This run uses the IHP SG13G2 PDK with a modified .lib file. The gates' delay, capacitance and power values were changed, so the results differ from those of the original IHP SG13G2. The other PDK files (.lef, .gds, wire RC) are unchanged.

**config.mk**
```make
export PLATFORM = ihp-sg13g2
export DESIGN_NAME = spi_arbiter
export DESIGN_NICKNAME = d
export VERILOG_FILES = /design/src/rtl/spi_arb_pkg.sv /design/src/rtl/spi_arb_rr.sv /design/src/rtl/spi_arbiter.sv
export SDC_FILE = /design/constraint.sdc
export NUM_CORES = 1
export LEC_CHECK = 0
export BUFFER_PORTS_ARGS = -buffer_cell sg13g2_buf_2
export CAP_MARGIN = 20
export CORE_ASPECT_RATIO = 1.75
export CORE_MARGIN = 24
export CORE_UTILIZATION = 30
export DETAILED_ROUTE_END_ITERATION = 8
export LIB_FILES = /design/modified/sg13g2_stdcell_typ_1p20V_25C.lib
export PLACE_DENSITY_LB_ADDON = 0.1
export SYNTH_ARGS = -nofsm -noshare
export SYNTH_HDL_FRONTEND = slang
export SYNTH_SLANG_ARGS = --single-unit
```
**constraint.sdc**
```tcl
create_clock -name raw_clk -period 1.6 [get_ports raw_clk]
set_input_delay 0.08 -clock raw_clk [delete_from_list [all_inputs] [get_ports raw_clk]]
set_output_delay 0.08 -clock raw_clk [all_outputs]
set_load 0.03 [all_outputs]
```
**src/rtl/spi_arb_pkg.sv**
```systemverilog
// spi_arb_pkg: shared types and defaults for the SPI engine arbiter.
// State encoding, requester ids and parameter defaults.
package spi_arb_pkg;

  typedef enum logic [2:0] {
    IDLE,
    SETUP,
    START,
    XFER,
    DONE,
    HOLD,
    GAP
  } state_t;

  localparam logic REQ_CPU  = 1'b0;
  localparam logic REQ_POLL = 1'b1;

  localparam int CS_GAP_DEF       = 4;
  localparam int HOLD_TIMEOUT_DEF = 1024;

endpackage

```
**src/rtl/spi_arb_rr.sv**
```systemverilog
// spi_arb_rr: two-way round-robin picker.
// When both request, the one not served last wins.
module spi_arb_rr (
  input  logic req0,
  input  logic req1,
  input  logic last_id,
  output logic win_id
);
  import spi_arb_pkg::*;

  // pick the winner from the requests and last-served id
  always_comb begin
    win_id = REQ_CPU;
    unique case (1'b1)
      (req0 & req1):  win_id = ~last_id;
      (req1 & ~req0): win_id = REQ_POLL;
      default:        win_id = REQ_CPU;
    endcase
  end

endmodule

```
**src/rtl/spi_arbiter.sv**
```systemverilog
// spi_arbiter: shares one SPI master engine between two requesters.
// Optional macro SPI_ARB_TIMEOUT_EN: force burst release after idle HOLD.
module spi_arbiter #(
  parameter int CS_GAP       = spi_arb_pkg::CS_GAP_DEF,
  parameter int HOLD_TIMEOUT = spi_arb_pkg::HOLD_TIMEOUT_DEF
) (
  input  logic        raw_clk,
  input  logic        reset,
  input  logic        req0,
  input  logic        req1,
  input  logic [15:0] tx0,
  input  logic [15:0] tx1,
  input  logic        w16_0,
  input  logic        w16_1,
  input  logic        last0,
  input  logic        last1,
  output logic        ack0,
  output logic        ack1,
  output logic        done0,
  output logic        done1,
  output logic [7:0]  rx_data,
  output logic        cs0_n,
  output logic        cs1_n,
  output logic        spi_start,
  output logic        spi_width_16,
  output logic [15:0] spi_data_tx,
  input  logic        spi_busy,
  input  logic [7:0]  spi_data_rx,
  output logic        busy
);
  import spi_arb_pkg::*;

  state_t      state_q, state_d;
  logic        owner_q, last_srv_q;
  logic        win_id, acc_id, accept;
  logic [15:0] tx_q;
  logic        w16_q, last_q;
  logic [7:0]  rx_q, gap_q;
  logic        own_req, gap_end, cs_on;
`ifdef SPI_ARB_TIMEOUT_EN
  logic [15:0] hold_q;
  logic        hold_end;
`endif

  spi_arb_rr u_rr (
    .req0    (req0),
    .req1    (req1),
    .last_id (last_srv_q),
    .win_id  (win_id)
  );

  assign own_req = owner_q ? req1 : req0;
  assign gap_end = (gap_q == 8'(CS_GAP - 1));
`ifdef SPI_ARB_TIMEOUT_EN
  assign hold_end = (hold_q == 16'(HOLD_TIMEOUT - 1));
`endif

  // next state and word acceptance
  always_comb begin
    state_d = state_q;
    accept  = 1'b0;
    acc_id  = owner_q;
    unique case (state_q)
      IDLE: begin
        if (!spi_busy && (req0 || req1)) begin
          accept  = 1'b1;
          acc_id  = win_id;
          state_d = SETUP;
        end
      end
      SETUP: state_d = START;
      START: if (spi_busy) state_d = XFER;
      XFER:  if (!spi_busy) state_d = DONE;
      DONE:  state_d = last_q ? GAP : HOLD;
      HOLD: begin
        if (own_req) begin
          accept  = 1'b1;
          state_d = START;
        end
`ifdef SPI_ARB_TIMEOUT_EN
        else if (hold_end) state_d = GAP;
`endif
      end
      GAP:     if (gap_end) state_d = IDLE;
      default: state_d = IDLE;
    endcase
  end

  assign cs_on = state_q inside {SETUP, START, XFER, DONE, HOLD};

  assign ack0         = accept & ~acc_id;
  assign ack1         = accept & acc_id;
  assign done0        = (state_q == DONE) & ~owner_q;
  assign done1        = (state_q == DONE) & owner_q;
  assign cs0_n        = ~(cs_on & ~owner_q);
  assign cs1_n        = ~(cs_on & owner_q);
  assign spi_start    = (state_q == START) & ~spi_busy;
  assign spi_width_16 = w16_q;
  assign spi_data_tx  = tx_q;
  assign rx_data      = rx_q;
  assign busy         = (state_q != IDLE);

  // state register
  always_ff @(posedge raw_clk or posedge reset) begin
    if (reset) state_q <= IDLE;
    else       state_q <= state_d;
  end

  // latch the accepted word and its owner
  always_ff @(posedge raw_clk or posedge reset) begin
    if (reset) begin
      owner_q <= REQ_CPU;
      tx_q    <= '0;
      w16_q   <= 1'b0;
      last_q  <= 1'b0;
    end else if (accept) begin
      owner_q <= acc_id;
      tx_q    <= acc_id ? tx1 : tx0;
      w16_q   <= acc_id ? w16_1 : w16_0;
      last_q  <= acc_id ? last1 : last0;
    end
  end

  // capture the received byte as the engine goes idle
  always_ff @(posedge raw_clk or posedge reset) begin
    if (reset)
      rx_q <= '0;
    else if (state_q == XFER && !spi_busy)
      rx_q <= spi_data_rx;
  end

  // round-robin pointer follows the owner once cs is released
  always_ff @(posedge raw_clk or posedge reset) begin
    if (reset)                last_srv_q <= REQ_POLL;
    else if (state_q == GAP)  last_srv_q <= owner_q;
  end

  // cs high gap counter
  always_ff @(posedge raw_clk or posedge reset) begin
    if (reset)                gap_q <= '0;
    else if (state_q != GAP)  gap_q <= '0;
    else if (gap_end)         gap_q <= '0;
    else                      gap_q <= gap_q + 8'd1;
  end

`ifdef SPI_ARB_TIMEOUT_EN
  // idle cycles inside a burst
  always_ff @(posedge raw_clk or posedge reset) begin
    if (reset)                 hold_q <= '0;
    else if (accept)           hold_q <= '0;
    else if (state_q == HOLD)  hold_q <= hold_q + 16'd1;
  end
`endif

endmodule
```
**ihp-sg13g2_excerpts/config.mk**
```make
# Excerpt of ihp-sg13g2/config.mk
# The design's config.mk overrides what is set with ?=.
export DONT_USE_CELLS += \
sg13g2_lgcp_1 \
sg13g2_sighold \
sg13g2_slgcp_1 \
sg13g2_dfrbp_2
export IO_PLACER_V ?= Metal2
export IO_PLACER_H ?= Metal3
export MIN_ROUTING_LAYER    ?= Metal2
export MAX_ROUTING_LAYER    ?= Metal5
```
**ihp-sg13g2_excerpts/tech.lef**
```lef
# Excerpt of ihp-sg13g2/lef/sg13g2_tech.lef
LAYER Metal2
  TYPE ROUTING ;
  DIRECTION VERTICAL ;
  PITCH 0.48 ;
  WIDTH 0.20 ;
END Metal2
LAYER Metal3
  TYPE ROUTING ;
  DIRECTION HORIZONTAL ;
  PITCH 0.42 ;
  WIDTH 0.20 ;
END Metal3
LAYER Metal4
  TYPE ROUTING ;
  DIRECTION VERTICAL ;
  PITCH 0.48 ;
  WIDTH 0.20 ;
END Metal4
LAYER Metal5
  TYPE ROUTING ;
  DIRECTION HORIZONTAL ;
  PITCH 0.42 ;
  WIDTH 0.20 ;
END Metal5
# Excerpt of ihp-sg13g2/lef/sg13g2_stdcell.lef
SITE CoreSite
  CLASS CORE ;
  SIZE 0.48 BY 3.78 ;
END CoreSite
```
**ihp-sg13g2_excerpts/setRC.tcl**
```tcl
# Excerpt of ihp-sg13g2/setRC.tcl
# kohm/um and pF/um, for estimates until the routed wires are extracted.
set_layer_rc -layer Metal2 -resistance 2.53519E-03 -capacitance 1.69121E-04
set_layer_rc -layer Metal3 -resistance 1.54329E-03 -capacitance 1.82832E-04
set_layer_rc -layer Metal4 -resistance 6.31424E-04 -capacitance 1.66454E-04
set_layer_rc -layer Metal5 -resistance 6.84051E-04 -capacitance 8.57431E-05
set_wire_rc -signal -resistance 2.07259E-03 -capacitance 1.73072E-04
set_wire_rc -clock -resistance 2.48603E-03 -capacitance 1.44812E-04
```
**ihp-sg13g2_excerpts/modified/cells.lib**
```liberty
/* modified .lib (not the original values) */
/* Excerpt of the modified library that the flow read. Cells: for some kinds of gate, the type with
   the most total area after synthesis (run 1). Some cells of the worst setup path after synthesis
   (run 1) are included. Delay tables are given for some arcs of that path, cut to the rows and
   columns near its slews and loads. Where several tables fit an arc's edges, the slowest sets its
   delay; tables that set no delay on this path are left out. Further tables are examples, with
   their first few index points only. Everything else is left out. */
/* /design/modified/sg13g2_stdcell_typ_1p20V_25C.lib (modified) */
library (sg13g2_stdcell_typ_1p20V_25C) {
  delay_model : table_lookup;
  capacitive_load_unit (1,pf);
  leakage_power_unit : "1pW";
  time_unit : "1ns";
  voltage_unit : "1V";
  nom_voltage : 1.2;
  power_lut_template (POWER_7x7ds1) {
    variable_1 : input_transition_time;
    variable_2 : total_output_net_capacitance;
  }
  lu_table_template (TIMING_DELAY_7x7ds1) {
    variable_1 : input_net_transition;
    variable_2 : total_output_net_capacitance;
  }
  power_lut_template (passive_POWER_7x1ds1) {
    variable_1 : input_transition_time;
  }
  cell (sg13g2_a21oi_1) {
    area : 9.072;
    cell_leakage_power : 131.649;
    pin (Y) {
      direction : "output";
      function : "!((A1*A2)+B1)";
    }
    pin (A1) {
      direction : "input";
      capacitance : 0.00313448;
    }
    pin (A2) {
      direction : "input";
      capacitance : 0.00317147;
    }
    pin (B1) {
      direction : "input";
      capacitance : 0.00299342;
    }
  }
  cell (sg13g2_a22oi_1) {
    area : 10.8486;
    pin (Y) {
      direction : "output";
      function : "!((A1*A2)+(B1*B2))";
      timing () {
        related_pin : "B1";
        timing_sense : negative_unate;
        timing_type : combinational;
        when : "(A1 * !A2)";
        cell_rise (TIMING_DELAY_7x7ds1) {
          index_1 ("0.0186, 0.0966");
          index_2 ("0.001, 0.0234");
          values ( \
            "0.0547317, 0.181714", \
            "0.0840899, 0.216218" \
          );
        }
      }
    }
    pin (A1) {
      direction : "input";
      capacitance : 0.00322775;
    }
    pin (A2) {
      direction : "input";
      capacitance : 0.00321952;
    }
    pin (B1) {
      direction : "input";
      capacitance : 0.00315938;
    }
    pin (B2) {
      direction : "input";
      capacitance : 0.00313601;
    }
  }
  cell (sg13g2_and2_1) {
    area : 9.072;
    cell_leakage_power : 114.216;
    pin (X) {
      direction : "output";
      function : "(A*B)";
      timing () {
        related_pin : "A";
        timing_sense : positive_unate;
        timing_type : combinational;
        cell_rise (TIMING_DELAY_7x7ds1) {
          index_1 ("0.0186, 0.0966");
          index_2 ("0.001, 0.0234, 0.039");
          values ( \
            "0.0563529, 0.11482, 0.151967", \
            "0.0837141, 0.143008, 0.180091" \
          );
        }
      }
    }
    pin (A) {
      direction : "input";
      capacitance : 0.0022883;
    }
    pin (B) {
      direction : "input";
      capacitance : 0.00228251;
    }
  }
  cell (sg13g2_buf_8) {
    area : 23.5872;
    cell_leakage_power : 852.009;
    pin (X) {
      direction : "output";
      function : "A";
      timing () {
        related_pin : "A";
        timing_sense : positive_unate;
        timing_type : combinational;
        cell_fall (TIMING_DELAY_7x7ds1) {
          index_1 ("0.0186, 0.0966, 0.174");
          index_2 ("0.001, 0.1872");
          values ( \
            "0.0567367, 0.115726", \
            "0.0901782, 0.150256", \
            "0.112443, 0.174469" \
          );
        }
      }
    }
    pin (A) {
      direction : "input";
      capacitance : 0.00753789;
    }
  }
  cell (sg13g2_dfrbpq_1) {
    area : 48.9888;
    cell_leakage_power : 382.887;
    pin (Q) {
      direction : "output";
      function : "IQ";
      timing () {
        related_pin : "CLK";
        timing_sense : non_unate;
        timing_type : rising_edge;
        cell_fall (TIMING_DELAY_7x7ds1) {
          index_1 ("0.0186, 0.0966");
          index_2 ("0.001, 0.0234");
          values ( \
            "0.212913, 0.288583", \
            "0.264814, 0.340657" \
          );
        }
      }
    }
    pin (CLK) {
      direction : "input";
      capacitance : 0.00207726;
      internal_power () {
        rise_power (passive_POWER_7x1ds1) {
          index_1 ("0.0186, 0.0966");
          values ( \
            "0.00905838, 0.00874161" \
          );
        }
      }
    }
    pin (D) {
      direction : "input";
      capacitance : 0.00106471;
    }
    pin (RESET_B) {
      direction : "input";
      capacitance : 0.00381499;
    }
    ff (IQ,IQN) {
      clear : "RESET_B'";
      clocked_on : "CLK";
      next_state : "D";
    }
  }
  cell (sg13g2_inv_1) {
    area : 5.4432;
    cell_leakage_power : 44.7323;
    pin (Y) {
      direction : "output";
      function : "!(A)";
      timing () {
        related_pin : "A";
        timing_sense : negative_unate;
        timing_type : combinational;
        cell_rise (TIMING_DELAY_7x7ds1) {
          index_1 ("0.0186, 0.0966, 0.174");
          index_2 ("0.001, 0.0234, 0.039");
          values ( \
            "0.0289962, 0.119705, 0.180673", \
            "0.0561651, 0.179604, 0.243002", \
            "0.0697376, 0.227052, 0.297844" \
          );
        }
      }
    }
    pin (A) {
      direction : "input";
      capacitance : 0.00223661;
    }
  }
  cell (sg13g2_mux2_1) {
    area : 18.144;
    cell_leakage_power : 214.315;
    pin (X) {
      direction : "output";
      function : "(!S*A0)+(S*A1)";
      timing () {
        related_pin : "A1";
        timing_sense : positive_unate;
        timing_type : combinational;
        cell_fall (TIMING_DELAY_7x7ds1) {
          index_1 ("0.0186, 0.0966");
          index_2 ("0.001, 0.0234, 0.039");
          values ( \
            "0.0931138, 0.164897, 0.200914", \
            "0.123528, 0.19626, 0.232463" \
          );
        }
      }
      internal_power () {
        related_pin : "S";
        rise_power (POWER_7x7ds1) {
          index_1 ("0.0186, 0.0966, 0.174");
          index_2 ("0.001, 0.0234, 0.039");
          values ( \
            "0.0108014, 0.0112543, 0.011287", \
            "0.0106927, 0.0111226, 0.0111921", \
            "0.0106555, 0.0110012, 0.0110745" \
          );
        }
      }
    }
    pin (A0) {
      direction : "input";
      capacitance : 0.00214102;
    }
    pin (A1) {
      direction : "input";
      capacitance : 0.00222115;
    }
    pin (S) {
      direction : "input";
      capacitance : 0.00388874;
    }
  }
  cell (sg13g2_nand2_1) {
    area : 7.2576;
    cell_leakage_power : 53.6221;
    pin (Y) {
      direction : "output";
      function : "!(A*B)";
      timing () {
        related_pin : "B";
        timing_sense : negative_unate;
        timing_type : combinational;
        cell_fall (TIMING_DELAY_7x7ds1) {
          index_1 ("0.174, 0.3294");
          index_2 ("0.001, 0.0234");
          values ( \
            "0.0946831, 0.25134", \
            "0.118186, 0.31691" \
          );
        }
      }
    }
    pin (A) {
      direction : "input";
      capacitance : 0.00222217;
    }
    pin (B) {
      direction : "input";
      capacitance : 0.00229315;
    }
  }
  cell (sg13g2_nor2_1) {
    area : 7.2576;
    cell_leakage_power : 55.5587;
    pin (Y) {
      direction : "output";
      function : "!(A+B)";
      internal_power () {
        related_pin : "B";
        rise_power (POWER_7x7ds1) {
          index_1 ("0.0186, 0.0966, 0.174");
          index_2 ("0.001, 0.0234");
          values ( \
            "0.00279114, 0.00331319", \
            "0.0026869, 0.0029967", \
            "0.00287945, 0.00296906" \
          );
        }
      }
    }
    pin (A) {
      direction : "input";
      capacitance : 0.0026758;
    }
    pin (B) {
      direction : "input";
      capacitance : 0.00256877;
    }
  }
  cell (sg13g2_nor4_2) {
    area : 21.7728;
    pin (Y) {
      direction : "output";
      function : "!(A+B+C+D)";
      timing () {
        related_pin : "C";
        timing_sense : negative_unate;
        timing_type : combinational;
        cell_rise (TIMING_DELAY_7x7ds1) {
          index_1 ("0.0186, 0.0966");
          index_2 ("0.001, 0.0468, 0.078");
          values ( \
            "0.096979, 0.388496, 0.584005", \
            "0.122075, 0.416187, 0.612287" \
          );
        }
      }
    }
    pin (A) {
      direction : "input";
      capacitance : 0.00506781;
    }
    pin (B) {
      direction : "input";
      capacitance : 0.0050311;
    }
    pin (C) {
      direction : "input";
      capacitance : 0.00499141;
    }
    pin (D) {
      direction : "input";
      capacitance : 0.00486989;
    }
  }
  cell (sg13g2_o21ai_1) {
    area : 9.072;
    cell_leakage_power : 131.706;
    pin (Y) {
      direction : "output";
      function : "!((A1+A2)*B1)";
      timing () {
        related_pin : "A1";
        timing_sense : negative_unate;
        timing_type : combinational;
        cell_rise (TIMING_DELAY_7x7ds1) {
          index_1 ("0.0186, 0.0966, 0.174");
          index_2 ("0.001, 0.0234");
          values ( \
            "0.0929097, 0.310842", \
            "0.132534, 0.355884", \
            "0.158299, 0.394433" \
          );
        }
      }
    }
    pin (A1) {
      direction : "input";
      capacitance : 0.0034727;
    }
    pin (A2) {
      direction : "input";
      capacitance : 0.00344082;
    }
    pin (B1) {
      direction : "input";
      capacitance : 0.00330592;
    }
  }
  cell (sg13g2_or4_1) {
    area : 14.5152;
    cell_leakage_power : 96.805;
    pin (X) {
      direction : "output";
      function : "(A+B+C+D)";
      timing () {
        related_pin : "A";
        timing_sense : positive_unate;
        timing_type : combinational;
        cell_rise (TIMING_DELAY_7x7ds1) {
          index_1 ("0.0186, 0.0966, 0.174");
          index_2 ("0.001, 0.0234");
          values ( \
            "0.0628215, 0.127588", \
            "0.102886, 0.16751", \
            "0.130571, 0.196343" \
          );
        }
      }
    }
    pin (A) {
      direction : "input";
      capacitance : 0.00188913;
    }
    pin (B) {
      direction : "input";
      capacitance : 0.00182292;
    }
    pin (C) {
      direction : "input";
      capacitance : 0.001799;
    }
    pin (D) {
      direction : "input";
      capacitance : 0.00173907;
    }
  }
  cell (sg13g2_xnor2_1) {
    area : 14.5152;
    cell_leakage_power : 188.924;
    pin (Y) {
      direction : "output";
      function : "!(A^B)";
      timing () {
        related_pin : "A";
        timing_sense : non_unate;
        timing_type : combinational;
        cell_rise (TIMING_DELAY_7x7ds1) {
          index_1 ("0.0186, 0.0966");
          index_2 ("0.001, 0.0234, 0.039");
          values ( \
            "0.0473246, 0.162181, 0.240422", \
            "0.0712859, 0.190167, 0.268725" \
          );
        }
      }
    }
    pin (A) {
      direction : "input";
      capacitance : 0.00489096;
    }
    pin (B) {
      direction : "input";
      capacitance : 0.00442683;
    }
  }
}
```
# results with the modified .lib
* Cells and area after synthesis (run 1), for the excerpt's cell types *
cells by type
  cell                           count  area (µm²)
  dfrbpq_1                       39     1910.6
  mux2_1                         44     798.3
  nor2_1                         14     101.6
  nand2_1                        12     87.1
  o21ai_1                        8      72.6
  buf_8                          2      47.2
  a21oi_1                        5      45.4
  xnor2_1                        3      43.5
  inv_1                          6      32.7
  a22oi_1                        3      32.5
  nor4_2                         1      21.8
  and2_1                         2      18.1
  or4_1                          1      14.5
  types not in the excerpt (16)  31     368.3
  all cells                      171    3594.2

* Cell delays on the worst setup path before layout (run 1) *
OpenSTA, ideal clock, no wires.

launch
  path type = reg-to-reg
  clock arrival at the launching flip-flop = 0.0000 ns

arc by arc
  cell      timing arc  edges       input slew (ns)  fanout  load capacitance (pF)  arc delay (ns)
  dfrbpq_1  CLK->Q      rise->fall  0.0000           1       0.0074                 0.2222
  buf_8     A->X        fall->fall  0.0454           9       0.0253                 0.0760
  nor4_2    C->Y        fall->rise  0.0233           6       0.0180                 0.2069
  nand2_1   B->Y        rise->fall  0.2239           1       0.0030                 0.1175
  a22oi_1   B1->Y       fall->rise  0.0700           1       0.0077                 0.1129
  buf_8     A->X        rise->rise  0.1047           10      0.0506                 0.1044
  buf_16    A->X        rise->rise  0.0375           10      0.0376                 0.0652
  mux2_1    S->X        rise->fall  0.0218           1       0.0022                 0.1377
  mux2_1    A1->X       fall->fall  0.0312           1       0.0011                 0.0983

end of the path
  arrival time = 1.1410 ns
  data required time = 1.4314 ns
  setup slack = 0.2904 ns

# results with the modified .lib
==> flow_summary.yaml, run 1 <==
clock_network:
  cts_hold_buf: 0
  clk_pin_slew_ns: 0.02
  clkSinkCount: 39
  cts_tree: "done"
  clk_latency_ns: 0.15
  cts-root-buf: "buf_8"
  htree_num_levels: 3
  clk_path_buf_depth: 2
  cts_buffers: 9
global_route:
  gr-usage-all-layers_pct: 4.56
  grt.overflow.total: 0
  grt_pass1_wl_um: 12000
  first_global_vias: 1630
  antenna_found_initial: 0
  grt_max_degree: 9
setup_path:
  crit_path_end: "spi_data_tx[10]"
  reg2reg_slack_ns: 0.17
  crit_type: "flop to flop"
  worstSetupStartpointType: "flop"
  r2r_end: "spi_data_tx[10]"
  endpoint_kind: "flop"
  reg2reg_depth: 6
  worstPathArrival_ns: 1.41
  crit_required_ns: 1.58
  path_max_fanout: 8
  cp-startpoint: "state_q[0]"
  timing.rr.start: "state_q[0]"
timing:
  fin_worst_skew_ns: 0.00230
  setup_viol: 0
  finalCritPeriodShare_pct: 89.2
  relSlewSlack_pct: 89.6
  drv_slew: 0
  hold_violations: 0
  rsz0062_at_grt: "no"
  layout_setup_ws_ns: 0.173
  tightest_slew_ns: 0.260
  tns_ns: 0
  drv_fanout: 0
  max_freq_ghz: 0.701
  min_period_ns: 1.43
logic_synthesis:
  synth_seq_cells: 39
  ys_types: 29
  ys.flop_type: "dfrbpq_1"
  syn_nets: 220
  ys_seq_area_share_pct: 53.2
  yosys_warnings: 1
  syn_area_um2: 3590
  synth_area_per_cell_um2: 21.0
  synthCells: 171
cells_and_area:
  fin_cells: 272
  final_common_cell: "buf_2"
  area_delta_synth_final_pct: 26.2
  drive_above_1_share_pct: 34.6
  layout.nets: 322
  n_antenna_cell: 0
  layout.cells.most_common_list: "buf_2, mux2_1, dfrbpq_1, buf_1, nor2_1"
floorplanning:
  core_area_um2: 11500
  ios: 82
  start_util_pct: 31.1
  die_h_um: 193
  well_tap_count: 0
  die_x_um: 131
  std_cell_rows: 37
  die-area_um2: 25200
routing:
  viasPerCell: 5.55
  wl_per_cell_um: 30.3
  detail_route.first_pass.iterations: 4
  num_vias: 1510
  detail-route-antenna-nets: 0
  drt_iter0_drc: 51
  wl_um: 8240
  drc: 0
pwr:
  power.leakage_uw: 0.350
  p_int_uw: 2800
  pwr-share-clk_pct: 16.0
  combPwrFrac_pct: 42.3
  p_sw_share_pct: 29.6
  irDropWorstVdd_uv: 4210
  share_seq_of_total_power_pct: 41.7
  p_per_area_nw_per_um2: 878
  power_switching_uw: 1180
placed_design:
  hpwl_um: 6690
  dp_cells: 261
  gp_congestion: 0.530
  pre_cts_slack_ns: 0.0890
  io_buffers: 81
min_path:
  hold_depth: 2
  hold_path_class: "input port to flop"
job:
  drv_cap: 0
outcome:
  status: "complete, no violations"
==> worst min-delay path by stage <==
stage,from,to
2_1_floorplan,spi_data_rx[0],rx_data[0]
3_3_place_gp,spi_data_rx[3],rx_data[3]
3_5_place_dp,spi_data_rx[2],rx_data[2]
4_1_cts,spi_data_rx[2],rx_data[2]
5_1_grt,spi_data_rx[2],rx_data[2]
6_report,spi_data_rx[4],rx_data[4]
==> kinds of logic (layout without fill, tap and decap cells) <==
group | Yosys count | count (layout) | synth area share (%)
compound gates | 17 | 17 | 4.54
mux | 44 | 44 | 22.2
xor+xnor | 6 | 6 | 2.42
buf+inv | 14 | 115 | 4.90
simple gates | 51 | 51 | 12.8
flops | 39 | 39 | 53.2
==> metrics by stage <==
| step | hold WS, ns | cell area (um2) | utilization [%] | power (uW) |
|---|---|---|---|---|
| finish | 0.127 | 4540 | 39.3 | 3980 |
| global route | 0.115 | 4540 | 39.3 | 4220 |
| global placement | 0.279 | 4310 | 37.3 | 3380 |
| CTS | 0.119 | 4530 | 39.2 | 4030 |
| detailed placement | 0.279 | 4310 | 37.3 | 3380 |
| floorplan | 0.221 | 3590 | - | 2950 |
==> power by group through the flow <==
stage / clock network, uW / registers, uW / logic [uW]
3_5_place_dp: 0 / 1670 / 1710
6_report: 638 / 1660 / 1680
4_1_cts: 657 / 1670 / 1700
5_1_grt: 697 / 1710 / 1820
2_1_floorplan: 0 / 1940 / 1010
3_3_place_gp: 0 / 1680 / 1700
==> layout make-up <==
cell class	instances	area, um2
fill	740	7010
sequential	39	1910
multi-input combinational	118	1510
timing repair buffer	99	869
clock buffer	9	212
inverter	6	32.7
clock inverter	1	5.44
==> layer usage <==
metal | vias to the layer above | track usage [%] | routed length (um)
Metal1 | 832 | - | -
Metal2 | 662 | 12.4 | 4850
Metal3 | 16 | 6.60 | 3340
Metal4 | 0 | 0 | 44
Metal5 | - | 0 | 0
==> sequential cells by signal (all words and copies together) (netlist names) <==
name          count
spi_width_16      1
spi_data_tx      16
rx_data           8
gap_q             8
owner_q           1
last_q            1
last_srv_q        1
state_q           3
==> synth_stat cells, types with 3 or more instances <==
master / count / area share, %
xnor2_1: 3 / 1.2
a21oi_1: 5 / 1.3
buf_1: 3 / 0.61
nand2_1: 12 / 2.4
nor2_1: 14 / 2.8
xor2_1: 3 / 1.2
o21ai_1: 8 / 2.0
mux2_1: 44 / 22
dfrbpq_1: 39 / 53
a22oi_1: 3 / 0.91
nor2b_1: 4 / 1.0
inv_1: 6 / 0.91
nor4_1: 4 / 1.2
==> worst max-delay path: stages (launching register included) <==
cell and delay [ns]:
dfrbpq_1 0.30, nor4_2 0.18, buf_1 0.13, o21ai_1 0.11, nand2_1 0.15, buf_1 0.21, mux2_1 0.19
==> what timing repair did <==
item	CTS	global route
gates resized for setup	0	1
setup buffers	0	1
endpoints found under the setup margin	0	13
Power figures use the tool's default switching activity.
==> run 2, diff against run 1 <==
==> constraint.sdc (replaced) <==
create_clock -name raw_clk -period 1.6 [get_ports raw_clk]
set_input_delay 0 -clock raw_clk [delete_from_list [all_inputs] [get_ports raw_clk]]
set_output_delay 0 -clock raw_clk [all_outputs]
set_load 0.03 [all_outputs]
# results with the modified .lib
==> run 2 against run 1 <==
Net effect:
- non-clock buffer count fell by 1
- register-to-register slack got worse by 0.05 ns
- clock power barely moved
- sequential share of layout area rose by 0.067 points
- highest routed layer unchanged
- die area did not move
- worst hold slack got worse by 0.081 ns
- critical path depth did not move
- wire length fell by 0.81%
- clock-buffer cell count did not move
- maximum frequency fell by 3.3%
- core utilization fell by 0.063 points
- sequential power barely moved
==> flow_summary.yaml, run 2 (synthesis results as in run 1) <==
setup_path:
  cpMostUsedCell: "mux2_1"
  worstPathArrival_ns: 1.46
  crit_required_ns: 1.58
  slowest_delay_ns: 0.30
  timing.rr.start: "state_q[0]"
  r2r_end: "spi_data_tx[3]"
  reg2reg_depth: 6
  endpoint_kind: "flop"
  path_max_fanout: 8
  path_cells: "nor4_2, nand2_1, a22oi_1, buf_1, mux2_1, mux2_1"
  reg2reg_slack_ns: 0.12
  worstSetupStartpointType: "flop"
  cpMaxStageDelayCell: "dfrbpq_1"
  crit_type: "flop to flop"
placed_design:
  dp_cells: 261
  io_buffers: 81
  hpwl_um: 6720
  gp_congestion: 0.533
  dpl-instance-area_um2: 4310
  pre_cts_slack_ns: 0.0895
timing:
  layout_setup_ws_ns: 0.124
  max_freq_ghz: 0.678
  relSlewSlack_pct: 89.8
  drv_slew: 0
  hold_violations: 0
  min_period_ns: 1.48
  fin_worst_skew_ns: 0.00317
  setup_viol: 0
  finalCritPeriodShare_pct: 92.2
  tns_ns: 0
  tightest_slew_ns: 0.256
  rsz0062_at_grt: "no"
  drv_fanout: 0
routing:
  wl_metal4_um: 31
  wl_metal2_um: 4760
  metal3WireLength_um: 3370
  drc: 0
  wl_per_cell_um: 30.1
  wl_um: 8170
  detail-route-antenna-nets: 0
  drt_iter0_drc: 59
  detail_route.first_pass.iterations: 4
  viasPerCell: 5.56
  num_vias: 1507
floorplanning:
  die_h_um: 193
  start_util_pct: 31.1
  std_cell_rows: 37
  well_tap_count: 0
  ios: 82
  die_x_um: 131
  die-area_um2: 25200
  core_area_um2: 11500
clock_network:
  htree_num_levels: 3
  clk_path_buf_depth: 2
  cts_hold_buf: 0
  cts_buffers: 9
  clkSinkCount: 39
  cts_tree: "done"
  clk_latency_ns: 0.15
  clk_pin_slew_ns: 0.02
  cts-root-buf: "buf_8"
global_route:
  first_global_vias: 1621
  grt_busiest_layer: "Metal2"
  grt_max_degree: 9
  metal4_usage_pct: 0
  metal3_usage_pct: 6.69
  antenna_found_initial: 0
  grt_util_metal2_pct: 12.1
  gr-usage-all-layers_pct: 4.52
  grt_pass1_wl_um: 11900
  grt.overflow.total: 0
outcome:
  status: "complete, no violations"
cells_and_area:
  layout.cells.most_common_list: "buf_2, mux2_1, dfrbpq_1, buf_1, nor2_1"
  design_area_um2: 4530
  area_delta_synth_final_pct: 26.0
  fin_cells: 271
  n_antenna_cell: 0
  drive_above_1_share_pct: 34.7
  largest_reg_flops: 16
  multi_input_area_um2: 1510
  layout.nets: 321
  final_common_cell: "buf_2"
  seq_area_um2: 1910
  fillCellCount: 741
min_path:
  holdCritStartpoint: "spi_data_rx[5]"
  hold_path_class: "input port to flop"
  hold_depth: 2
  worstHoldEndpoint: "rx_data[5]"
pwr:
  power.leakage_uw: 0.352
  irDropWorstVdd_uv: 5070
  p_per_area_nw_per_um2: 878
job:
  drv_cap: 0
## run 2: power by group
part	total [uW]	internal (uW)	switching (uW)
clock	639	418	221
combinational	1670	844	828
sequential	1670	1540	127
total	3980	2800	1180
## run 2: critical path: cells and delay by family, from the launching register on
| kind | cells | cell delay, ns |
|---|---|---|
| buffers and inverters | 1 | 0.22 |
| and+or+nand+nor | 2 | 0.28 |
| muxes | 2 | 0.29 |
| AOI/OAI and AO/OA | 1 | 0.22 |
| DFF | 1 | 0.30 |
## run 2: layer usage
layer   share of wire, %  vias to the layer above
Metal3                41                       11
Metal4              0.38                        0
Metal2                58                      667
Metal5                 0                        -
Metal1                 -                      829
## run 2: worst max path at each step
stage / to / startpoint / depth (start not counted)
6_report: spi_data_tx[3] / state_q[0] / 6
2_1_floorplan: spi_data_tx[0] / state_q[2] / 8
5_1_grt: spi_data_tx[2] / state_q[0] / 6
3_5_place_dp: spi_data_tx[14] / state_q[0] / 6
4_1_cts: spi_data_tx[10] / state_q[0] / 6
3_3_place_gp: spi_data_tx[12] / state_q[0] / 6
## run 2: repair_timing
item,in CTS,in global routing
setup buffers,0,0
setup endpoints to repair,0,4
resized for setup,0,1
## run 2: layout make-up
class	count	area share (%)
Clock buffer	9	4.69
Clock inverter	1	0.120
Inverter	6	0.721
Multi-Input combinational cell	118	33.3
Sequential cell	39	42.2
Timing Repair Buffer	98	19.0
## run 2: per-stage QoR
step	total power [uW]	utilization (%)	hold slack (ns)
after floorplan	2950	-	0.127
after global placement	3380	37.3	0.199
after detailed placement	3380	37.3	0.199
after CTS	4040	39.2	0.0393
after global routing	4210	39.2	0.0326
final	3980	39.2	0.0458
